--- src/rtl/lieat_ifu_fetchctl.sv ---
// Instruction-fetch sequencer: drives BPU fetch/flush controls, issues one fetch per PC to imem,
// and holds the returned word in the IR for decode. Handles JALR stalls, fence.i and EXU redirects.
module lieat_ifu_fetchctl #(
    parameter int unsigned XLEN = 32
) (
    input  logic            clk,
    input  logic            rst,
    input  logic [XLEN-1:0] bpu_pc,
    input  logic            bpu_prdt_taken,
    input  logic            bpu_jalr_need_wait,
    input  logic            bpu_need_fencei,
    output logic [XLEN-1:0] bpu_inst,
    output logic            bpu_rst_req,
    output logic            bpu_ifetch_req,
    output logic            bpu_flush_req,
    output logic [XLEN-1:0] bpu_flush_pc,
    output logic            imem_req_valid,
    input  logic            imem_req_ready,
    output logic [XLEN-1:0] imem_req_addr,
    input  logic            imem_rsp_valid,
    input  logic [XLEN-1:0] imem_rsp_inst,
    output logic            ir_valid,
    input  logic            ir_ready,
    output logic [XLEN-1:0] ir_inst,
    output logic [XLEN-1:0] ir_pc,
    output logic            ir_prdt_taken,
    input  logic            exu_flush_req,
    input  logic [XLEN-1:0] exu_flush_pc,
    input  logic            pipe_idle
);

    typedef enum logic [2:0] {
        StBoot,
        StReq,
        StResp,
        StHold,
        StFencei,
        StDrain
    } state_e;

    state_e          r_state;
    state_e          w_state_nxt;
    logic [XLEN-1:0] r_ir_inst;
    logic [XLEN-1:0] r_ir_pc;
    logic            r_prdt;
    logic            w_flush;
    logic            w_ir_valid;
    logic            w_ld_pc;
    logic            w_ld_inst;
    logic            w_ld_prdt;

    assign w_flush    = exu_flush_req & (r_state != StBoot);
    assign w_ir_valid = (r_state == StHold) & ~bpu_jalr_need_wait & ~w_flush;

    always_comb begin
        w_state_nxt    = r_state;
        bpu_rst_req    = 1'b0;
        bpu_ifetch_req = 1'b0;
        bpu_flush_req  = 1'b0;
        bpu_flush_pc   = '0;
        imem_req_valid = 1'b0;
        w_ld_pc        = 1'b0;
        w_ld_inst      = 1'b0;
        w_ld_prdt      = 1'b0;
        unique case (r_state)
            StBoot: begin
                bpu_rst_req = ~rst;
                w_state_nxt = StReq;
            end
            StReq: begin
                imem_req_valid = 1'b1;
                if (imem_req_ready) begin
                    w_ld_pc     = ~w_flush;
                    w_state_nxt = StResp;
                end
            end
            StResp: begin
                if (imem_rsp_valid) begin
                    w_ld_inst   = ~w_flush;
                    w_state_nxt = StHold;
                end
            end
            StHold: begin
                if (w_ir_valid && ir_ready) begin
                    w_ld_prdt = 1'b1;
                    if (bpu_need_fencei) begin
                        w_state_nxt = StFencei;
                    end else begin
                        bpu_ifetch_req = 1'b1;
                        w_state_nxt    = StReq;
                    end
                end
            end
            StFencei: begin
                if (pipe_idle) begin
                    bpu_flush_req = 1'b1;
                    bpu_flush_pc  = r_ir_pc + XLEN'(4);
                    w_state_nxt   = StReq;
                end
            end
            StDrain: begin
                if (imem_rsp_valid) begin
                    w_state_nxt = StReq;
                end
            end
            default: w_state_nxt = StBoot;
        endcase
        // A redirect wins; drain only if a response is still owed to the flushed stream.
        if (w_flush) begin
            bpu_flush_req  = 1'b1;
            bpu_flush_pc   = exu_flush_pc;
            bpu_ifetch_req = 1'b0;
            if (((r_state == StResp) && !imem_rsp_valid) ||
                ((r_state == StReq) && imem_req_ready) ||
                ((r_state == StDrain) && !imem_rsp_valid)) begin
                w_state_nxt = StDrain;
            end else begin
                w_state_nxt = StReq;
            end
        end
    end

    always_ff @(posedge clk) begin
        if (rst) begin
            r_state   <= StBoot;
            r_ir_inst <= '0;
            r_ir_pc   <= '0;
            r_prdt    <= 1'b0;
        end else begin
            r_state <= w_state_nxt;
            if (w_ld_pc) begin
                r_ir_pc <= bpu_pc;
            end
            if (w_ld_inst) begin
                r_ir_inst <= imem_rsp_inst;
            end
            if (w_ld_prdt) begin
                r_prdt <= bpu_prdt_taken;
            end
        end
    end

    assign imem_req_addr = bpu_pc;
    assign bpu_inst      = r_ir_inst;
    assign ir_inst       = r_ir_inst;
    assign ir_pc         = r_ir_pc;
    assign ir_valid      = w_ir_valid;
    // Prediction is live while the IR is offered, then frozen at the handshake.
    assign ir_prdt_taken = (r_state == StHold) ? bpu_prdt_taken : r_prdt;

endmodule

--- config.mk ---
export PLATFORM = asap7
export DESIGN_NAME = lieat_ifu_fetchctl
export DESIGN_NICKNAME = d
export VERILOG_FILES = /design/src/rtl/lieat_ifu_fetchctl.sv
export SDC_FILE = /design/constraint.sdc
export NUM_CORES = 1
export LEC_CHECK = 0
export ABC_AREA = 1
export BUFFER_PORTS_ARGS = -buffer_cell BUFx2_ASAP7_75t_R
export CAP_MARGIN = 30
export CORE_MARGIN = 1.2
export CORE_UTILIZATION = 48
export CORNER = BC
export CTS_CLUSTER_DIAMETER = 40
export CTS_CLUSTER_SIZE = 8
export DETAILED_ROUTE_END_ITERATION = 8
export PLACE_DENSITY = 0.8
export SLEW_MARGIN = 10
export SYNTH_ARGS = -nofsm -noshare
export SYNTH_HDL_FRONTEND = slang
export SYNTH_SLANG_ARGS = --single-unit
--- constraint.sdc ---
# times in ps, capacitances in fF
create_clock -name clk -period 240 [get_ports clk]
set_input_delay 48 -clock clk [delete_from_list [all_inputs] [get_ports clk]]
set_output_delay 48 -clock clk [all_outputs]
set_load 5 [all_outputs]
# --- Word-level counts from Yosys, hierarchy flattened ---
# Index checks and enable logic that the tools add are counted.
op_classes:
  reduce_logical: 10
  muxes: 28
  n_bitwise: 6
  n_eq_ne: 10
  n_addsub: 1
ops:
  columns: ["cell", "n"]
  rows:
  - ["$mux 32", 3]
  - ["$add 32x3->32 const B", 1]
  - ["$mux 3", 8]
  - ["$pmux 3 s6", 1]
  - ["$mux 1", 16]
  - ["$ne 3x3->1 const B", 4]
  - ["$eq 3x2->1 const B", 2]
  - ["$eq 3x3->1 const B", 2]
  - ["$reduce_and 5->1", 1]
  - ["$logic_and 1x1->1", 4]
  - ["$and 1x1->1", 3]
  - ["$eq 3x1->1 const B", 1]
  - ["$logic_not 3->1", 1]
  - ["$ne 3x2->1 const B", 1]
  - ["$not 1->1", 3]
  - ["$reduce_bool 3->1", 1]
  - ["$logic_or 1x1->1", 2]
  - ["$logic_not 1->1", 1]
word_totals:
  ff_bits: 68
  input_bits: 106
  output_inout_bits: 166
  elab_cells: 59

# --- Logic depth before layout (Yosys ltp) ---
# Gate-level depths: netlist (run 1).
depth:
  depth_word: 8
  depth_mapped: 8
  depth_no_buf: 8

# --- Worst setup path before layout (run 1) ---
# OpenSTA, ideal clock, no wires.
synth_timing:
  kind: "register to output"
  from: "register r_ir_pc[8], in the netlist ir_pc[8]"
  to: "output bpu_flush_pc[24]"
  path_slack_ps: 1.5
  arrival_ps: 190.5
  t_required_ps: 192.0
  path_buffers: 0
  stages_incl_launch_ff: 8
  path_cell_list: "DFFHQNx1 > INVx1 > NAND2x1 > NOR2x2 > NAND2x2 > NOR2x2 > AO21x1 > OAI21x1"
synth_between:
  elab_chain_len: 4
synth_lines:
  columns: ["element", "line_no", "source"]
  rows:
  - ["from (decl)", "44", "logic [XLEN-1:0] r_ir_pc;"]
  - ["from (signal assigned)", "132", "r_ir_pc <= bpu_pc;"]
  - ["$add 32x3->32", "97", "bpu_flush_pc = r_ir_pc + XLEN'(4);"]
  - ["$mux 32", "95", "if (pipe_idle) begin"]
  - ["$mux 32", "65", "unique case (r_state)"]
  - ["$mux 32", "109", "if (w_flush) begin"]
  - ["to (decl)", "16", "output logic [XLEN-1:0] bpu_flush_pc,"]
# No other way between the ends.

# --- Final worst setup path (run 1) ---
layout_timing:
  from: "register r_ir_pc[3], in the netlist ir_pc[3]"
  to: "output bpu_flush_pc[31]"
# Same word-level chain as after synthesis.

==> impl_metrics.toml, run 1 <==
[cts]
tritoncts_clock_tree = "done"
clockRootBuffer = "BUFx4"
cts-buffers-inserted = 9
path_clk_slew_ps = 19
cts_max_level = 3
clk_latency_ps = 48
cts_buffer_depth = 2
clkSinkCount = 68

[timing]
worst_slew_pin_slew_ps = 96.1
finalClockSkew_ps = 3.72
final.min_clock_period_ps = 275
whs_ps = 11.5
hold_viol = 0
slew_violations = 0
timing.final.ws_setup_ps = -35.1
period_utilization_pct = 115
timing.max_slew.rel_slack_pct = 70.0
fmaxAchievable_mhz = 3640
unrepaired_setup_endpoints_after_global_routing = "true"
final-setup-viol-count = 36

[routing]
viasPerCell = 6.52
postRouteAntennaNets = 0
drt_iter0_drc = 149
finalWirelength_mm = 2.04
drt_drc_violations_left = 0
post_drt_wl_per_cell_microns = 2.12
drt_first_pass_iters = 4
via_count = 6296

[placed_design]
port_buffers = 271
place_hpwl_mm = 1.66
dp.cells = 913
detailedPlace.worstSlack_ps = 6.32
place_congestion = 0.568

[synthesis]
yosysWarnings = 1
synth_seq_cells = 68
synth_largest_area_cell = "DFFHQNx1"
synth.avg_cell_area_sq_um = 0.113
synth_cells = 607
synth_area_leaders = "DFFHQNx1 (29%), OAI21x1 (10%), NAND2x1 (9.3%), BUFx2 (9.0%), AOI21x1 (8.1%)"
synth_top_area_share_pct = 28.9
ys_types = 27
synth.cell_area_sq_um = 68.7
syn_nets = 713
synth_seq_area_share_pct = 28.9

[critical_path]
worstSetupEndpointType = "output pin"
critical_path_at_ps = 227
crit_path_max_fanout = 4
critPathRequiredTime_ps = 192
critPathLaunchType = "flip-flop"
worst-setup-path-type = "reg2out"

[die]
die_area_sq_um = 206
core-area_sq_um = 138
die_height_microns = 14.4
floorplan.rows = 43
dieWidth_microns = 14.4
top_level_ports = 272
floorplan.initialDensity_pct = 49.8

[grt]
track_usage_pct = 11.6
global_route.overflow_total = 0
grt_start_max_net_pins = 32
wire_length_of_the_first_global_routing_pass_mm = 3.11
first_global_vias = 6134

[power_and_ir_drop]
total_leakage_power_nw = 63.6
total_power_mw = 2.65
power.density_cell_area_nw_per_um2 = 27600
vdd_ir_drop_max_uv = 10300

[cells_and_area]
drive_gt1_share_pct = 51.4
flow.area_growth_from_synthesis_pct = 39.6
layout_common_cells = "BUFx2 (237), INVx1 (92), BUFx3 (88)"
n_antenna_cell = 0
layoutNonFillerInstCount = 965
layout.nets = 980
final_common_cell = "BUFx2"
multi_input_comb_area_sq_um = 38.0
register_area_sq_um = 19.9
fillerInstances = 685

[min_path]
class_of_the_tightest_hold_or_removal_check = "in2reg"

[run_status]
violations = "setup timing"
outcome = "finished, violations left"

[run]
drv_cap = 0
==> what timing repair did <==
action                     CTS  global route
setup endpoints to repair   36            37
hold buffers                 0             0
pin swaps                   42            23
setup buffers               23            12
cloned                       1             1
gates resized for setup     73            19
==> per-layer routing <==
layer  wire length (microns)  track usage (%)  vias to the layer above
M1                         -                -                     2443
M2                       704             24.1                     3155
M3                       945             22.5                      529
M4                       234             4.66                      164
M5                       159             5.65                        3
M6                         0                0                        2
M7                         0                0                        -
==> critical path: stages, from the launching register on <==
cell	delay, ps
DFFHQNx1	46
NOR2x2	15
NAND2x2	17
NOR2x1	14
NAND3x1	19
BUFx3	20
OAI21x1	8
NAND2x1	11
OAI21x1	8
BUFx3	17
==> registers in the layout (all words and copies together) (netlist names) <==
register,cells
bpu_inst,32
ir_pc,32
r_prdt,1
r_state,3
==> through the flow <==
| step | area (sq um) | TNS, ps | util [%] |
|---|---|---|---|
| 2_1_floorplan | 68.7 | 0 | - |
| 3_3_place_gp | 87.9 | 0 | 63.8 |
| 3_5_place_dp | 87.9 | 0 | 63.8 |
| 4_1_cts | 94.5 | -860 | 68.5 |
| 5_1_grt | 95.9 | -1181 | 69.6 |
| 6_report | 95.9 | -925 | 69.6 |
==> where the power goes <==
group	total [mW]	internal (mW)	switching [mW]
sequential	0.702	0.600	0.102
combinational	1.58	0.665	0.914
clock	0.368	0.188	0.180
==> logic make-up (layout without fill, tap and decap cells) <==
| kind of cell | after synthesis | in the layout | synth area share, % |
|---|---|---|---|
| buffers and inverters | 194 | 466 | 17.0 |
| DFF | 68 | 68 | 28.9 |
| and+or+nand+nor | 167 | 167 | 24.1 |
| AOI/OAI and AO/OA | 178 | 178 | 30.0 |
==> cells in the mapped netlist <==
cell,number
NAND2x2,5
OA21x2,5
NAND3x1,11
AO32x1,9
OAI22x1,7
NOR2x2,5
INVx3,2
AND3x1,8
AO21x1,12
AND2x2,8
OR5x1,1
AND4x1,3
BUFx3,6
OA211x2,32
BUFx2,85
DFFHQNx1,68
NOR3x1,3
INVx2,1
OR4x1,5
NAND2x1,73
BUFx6f,4
OAI21x1,61
AOI21x1,48
NAND3x2,1
AO22x1,4
INVx1,96
NOR2x1,44
==> path summary, 6_finish.rpt <==
check | startpoint | to | slack, ps | depth (start not counted)
max | ir_pc[3] | bpu_flush_pc[31] | -35 | 9
min | imem_rsp_inst[5] | bpu_inst[5] | 11 | 3
max reg2reg | r_state[2] | ir_pc[28] | 33 | 8
min reg2reg | bpu_inst[11] | bpu_inst[11] | 36 | 1
==> area by class of cell <==
class                      count  area share (%)
clock inverter                 5           0.699
tap                           86            2.61
inverter                      99            4.77
timing repair buffer         351            29.9
sequential                    68            20.8
clock buffer                  11            1.66
multi-input combinational    345            39.6
Power figures use the tool's default switching activity.
==> run 2, diff against run 1 <==
CORE_MARGIN = 1   (was 1.2)
SETUP_SLACK_MARGIN = 20.0   (was default)
==> run 2 against run 1 <==
  * The flow still finishes with violations (setup timing)
  * Wire length shrank 0.34%
  * Critical path depth shrank 1
  * Global-route usage grew 0.70 points
  * Die area shrank 5.5%
  * Largest cell class unchanged
==> impl_metrics.toml, run 2 (synthesized netlist as in run 1, its figures left out) <==
[routing]
drt_iter0_drc = 140
detailroute.wirelength.m4_microns = 295
finalWirelength_mm = 2.04
drt_drc_violations_left = 0
wl_m3_microns = 953
viasPerCell = 6.57
m2_length_microns = 668
via_count = 6459
drt_first_pass_iters = 4
postRouteAntennaNets = 0
post_drt_wl_per_cell_microns = 2.07
topRoutingLayerUsed = "M5"

[timing]
worst_slew_pin_slew_ps = 74.8
hold_viol = 0
final.min_clock_period_ps = 278
unrepaired_setup_endpoints_after_global_routing = "true"
fmaxAchievable_mhz = 3600
slew_violations = 0
finalClockSkew_ps = 2.46
period_utilization_pct = 116
final-setup-viol-count = 36
final.setup.tns_ps = -891
timing.final.ws_setup_ps = -37.8
timing.max_slew.rel_slack_pct = 76.6

[cts]
path_clk_slew_ps = 18
cts_buffer_depth = 2
tritoncts_clock_tree = "done"
cts-buffers-inserted = 9
cts_max_level = 3
clkSinkCount = 68
clk_latency_ps = 47
cts_hold_repair.buffers = 0
clockRootBuffer = "BUFx4"

[run_status]
violations = "setup timing"
outcome = "finished, violations left"

[grt]
track_usage_pct = 12.3
wire_length_of_the_first_global_routing_pass_mm = 3.06
grt_start_max_net_pins = 29
first_global_vias = 6393
global_route.overflow_total = 0

[die]
die_area_sq_um = 195
core-area_sq_um = 142
die_height_microns = 14.0
floorplan.initialDensity_pct = 48.5
floorplan.rows = 44
dieWidth_microns = 14.0
top_level_ports = 272

[critical_path]
critPathRequiredTime_ps = 192
worstSetupEndpointType = "output pin"
worst-setup-path-type = "reg2out"
critPathLaunchType = "flip-flop"
crit_path_max_fanout = 8
critical_path_at_ps = 230

[cells_and_area]
n_antenna_cell = 0
layout_common_cells = "BUFx2 (236), BUFx3 (91), INVx1 (90)"
final_area_sq_um = 98.6
drive_gt1_share_pct = 53.4
layoutNonFillerInstCount = 983
layout.nets = 996
flow.area_growth_from_synthesis_pct = 43.5
fillerInstances = 728
final_common_cell = "BUFx2"

[placed_design]
post_dp_cell_area_sq_um = 88.5
port_buffers = 271
detailedPlace.worstSlack_ps = 6.95
dp.cells = 917
place_congestion = 0.609
place_hpwl_mm = 1.59

[power_and_ir_drop]
power.density_cell_area_nw_per_um2 = 27700
power_frac_clock_pct = 12.5
power.switching_mw = 1.22
total_leakage_power_nw = 67.7
switching_share_pct = 44.6
total_power_mw = 2.73
intPower_mw = 1.51
combinationalPowerShare_pct = 61.9
sequentialPowerShare_pct = 25.6
vdd_ir_drop_max_uv = 9030

[min_path]
class_of_the_tightest_hold_or_removal_check = "in2reg"

[run]
drv_cap = 0
-- run 2: cell count changes in the layout (fill, tap and decap cells not counted), moves of 3 or more --
| cell | delta |
|---|---|
| BUFx6f | +14 |
| NAND2x1 | -4 |
| NAND2x2 | +4 |
| BUFx3 | +3 |
| DFFHQNx1 | -3 |
| DFFHQNx2 | +3 |
-- run 2: cell type report --
type                       instances  area, sq um  area share [%]
clock inverter                     4        0.350           0.355
sequential                        68         20.0            20.3
clock buffer                      12         1.55            1.57
tap                               88         2.57            2.60
multi-input combinational        346         38.7            39.3
timing repair buffer             366         30.9            31.3
inverter                          99         4.56            4.63
-- run 2: through the flow --
stage               utilization (%)  hold slack (ps)
finish                         69.5             12.7
global route                   69.5             9.17
CTS                            67.9             10.5
detailed placement             62.4             36.1
global placement               62.4             35.9
floorplan                         -             35.1
-- run 2: routing by layer --
metal	global-route usage, %	up-vias
M5	5.33	0
M6	0	0
M2	24.6	3335
M4	6.27	131
M7	0	-
M3	24.1	516
M1	-	2477
-- run 2: final timing paths --
path	startpoint	to	slack (ps)	cells after the start
hold / removal	imem_rsp_inst[4]	bpu_inst[4]	13	3
setup reg to reg	r_state[1]	bpu_inst[8]	16	8
setup / recovery	ir_pc[3]	bpu_flush_pc[23]	-38	8
hold reg to reg	bpu_inst[17]	bpu_inst[17]	36	1
-- run 2: repair_timing --
item,in CTS,in global routing
cloned,2,6
setup endpoints to repair,38,67
pin swaps,45,49
gates resized for setup,96,28
setup buffers,32,10
-- run 2: power by group through the flow --
stage	Combinational (mW)	Clock [mW]	Sequential, mW
5_1_grt	1.74	0.357	0.704
4_1_cts	1.59	0.343	0.697
6_report	1.69	0.341	0.698
2_1_floorplan	1.00	0	0.725
3_5_place_dp	1.36	0	0.715
3_3_place_gp	1.35	0	0.714
-- run 2: critical path, cell delays in order, from the launching register on --
cell	delay (ps)
DFFHQNx2	47
NOR2x2	13
NAND2x2	16
NOR2x2	18
NAND2x2	15
NOR2x2	20
AO21x1	23
OAI21x1	10
BUFx3	18
==> run 3, diff against run 2 <==
PLACE_DENSITY = default   (was 0.8)
PLACE_DENSITY_LB_ADDON = 0.25   (was default)
==> run 3 against run 2 <==
  * The flow still finishes with violations (setup timing)
  * Critical path depth increased by 1
  * Worst hold slack got worse by 0.98 ps
  * First-iteration DRC count decreased by 49%
  * Via count increased by 0.29%
  * Setup slack got worse by 0.96 ps
  * Non-clock buffer count increased by 10
  * Clock skew about the same
  * Global-route usage decreased by 0.47 points
  * Power increased by 3.4%
  * Clock power increased by 7.6%
  * Sequential share of layout area decreased by 0.41 points
  * Combinational power increased by 4%
  * Critical endpoint is now bpu_flush_pc[15]
  * Largest cell class unchanged
  * Largest power group unchanged
==> impl_metrics.toml, run 3 (synthesized netlist as in run 1, its figures left out) <==
[grt]
global_route.overflow_total = 0
grt_most_used_layer = "M2"
grt_util_m4_pct = 6.33
first_global_vias = 6344
m3_track_utilization_from_global_routing_pct = 23.0
wire_length_of_the_first_global_routing_pass_mm = 2.96
globalRoutem2Util_pct = 23.5
track_usage_pct = 11.9
grt_start_max_net_pins = 34

[routing]
viasPerCell = 6.53
post_drt_wl_per_cell_microns = 2.00
postRouteAntennaNets = 0
drt_drc_violations_left = 0
drt_iter0_drc = 72
drt_first_pass_iters = 3
m2_length_microns = 633
wl_m3_microns = 936
finalWirelength_mm = 1.99
detailroute.wirelength.m4_microns = 291
via_count = 6478

[power_and_ir_drop]
total_leakage_power_nw = 70.4
power.density_cell_area_nw_per_um2 = 28100
total_power_mw = 2.82
vdd_ir_drop_max_uv = 8390

[cts]
cts_hold_repair.buffers = 0
clockRootBuffer = "BUFx4"
clkSinkCount = 68
cts_max_level = 3
path_clk_slew_ps = 19
cts-buffers-inserted = 9
tritoncts_clock_tree = "done"
cts_buffer_depth = 2
clk_latency_ps = 47

[critical_path]
crit_path_max_fanout = 5
critPathLaunchType = "flip-flop"
critical_path.n_buffers_inverters = 3
cpPeakStageDelay_ps = 43
cpMostUsedCell = "BUFx6f"
critical_path_at_ps = 231
regToRegSetupSlack_ps = 11
worst-setup-path-type = "reg2out"
critPathRequiredTime_ps = 192
worstSetupEndpointType = "output pin"
worst_path_max_delay_cell = "DFFHQNx1"
crit_path_cell_trace = "NOR2x1, NAND2x2, BUFx6f, NOR2x2, NAND3x2, BUFx3, NAND2x1, AO21x2, BUFx6f"
cp_top_family = "simple AND/OR/NAND/NOR gates"

[cells_and_area]
layout_common_cells = "BUFx2 (235), BUFx3 (100), INVx1 (89)"
final_common_cell = "BUFx2"
layoutNonFillerInstCount = 992
fillerInstances = 727
flow.area_growth_from_synthesis_pct = 46.3
layout.nets = 1005
n_antenna_cell = 0
drive_gt1_share_pct = 54.8

[timing]
final.setup.tns_ps = -970
hold_viol = 0
final-setup-viol-count = 36
fmaxAchievable_mhz = 3590
unrepaired_setup_endpoints_after_global_routing = "true"
finalClockSkew_ps = 2.42
final.min_clock_period_ps = 279
period_utilization_pct = 116
timing.final.ws_setup_ps = -38.7
slew_violations = 0
worst_slew_pin_slew_ps = 59.2
timing.max_slew.rel_slack_pct = 81.5

[die]
top_level_ports = 272
die_area_sq_um = 195
die_height_microns = 14.0
dieWidth_microns = 14.0
floorplan.initialDensity_pct = 48.5
core-area_sq_um = 142
floorplan.rows = 44

[placed_design]
place_hpwl_mm = 1.52
port_buffers = 271
dp.cells = 915
place_congestion = 0.603

[run_status]
outcome = "finished, violations left"
violations = "setup timing"

[min_path]
class_of_the_tightest_hold_or_removal_check = "in2reg"

[run]
drv_cap = 0
[run 3: changes by cell type in the layout (fill, tap and decap cells not counted), sizes merged]
cell | before | now
NAND3 | 13 | 12
CKINVDC | 0 | 1
BUF | 378 | 387
[run 3: final cells by class]
cell class / count / area, sq um / area share (%)
tap: 88 / 2.57 / 2.55
sequential: 68 / 19.9 / 19.8
inverter: 99 / 4.59 / 4.57
multi-input combinational: 345 / 38.7 / 38.6
timing repair buffer: 376 / 32.4 / 32.2
clock buffer: 11 / 1.59 / 1.58
clock inverter: 5 / 0.671 / 0.667
[run 3: worst min-delay path: stages]
cell and delay (ps):
BUFx2 11, OAI21x1 8, AOI21x1 6
[run 3: path summary, 6_finish.rpt]
check,start,end,depth (start not counted)
worst min-delay path,imem_rsp_inst[6],bpu_inst[6],3
worst max register to register,r_state[1],ir_pc[8],12
worst max-delay path,ir_pc[4],bpu_flush_pc[15],9
worst min register to register,bpu_inst[1],bpu_inst[1],1
[run 3: per-stage QoR]
step	util (%)	setup slack, ps	hold WS, ps	area, sq um
after floorplan	-	10.5	35.1	68.9
after global placement	62.2	5.76	35.9	88.2
after detailed placement	62.2	5.60	36.1	88.2
after CTS	67.8	-38.1	10.2	96.1
after global routing	70.9	-47.8	8.93	100
final	70.9	-38.7	11.7	100
[run 3: report_power, final]
part,switching (mW),internal (mW),total [mW]
combinational,0.966,0.794,1.76
sequential,0.0930,0.601,0.694
clock,0.180,0.188,0.367
[run 3: per-layer routing]
layer / vias up / share of wire, %
M3: 526 / 47
M6: 0 / 0
M1: 2493 / -
M4: 157 / 15
M7: - / 0
M2: 3302 / 32
M5: 0 / 6.2
[run 3: timing repair]
item                                   CTS  global route
cloned                                   3             7
resized for setup                       90            53
setup endpoints to repair               38            62
endpoints found under the hold margin    0             0
pin swaps                               28            27
setup buffers                           34            17
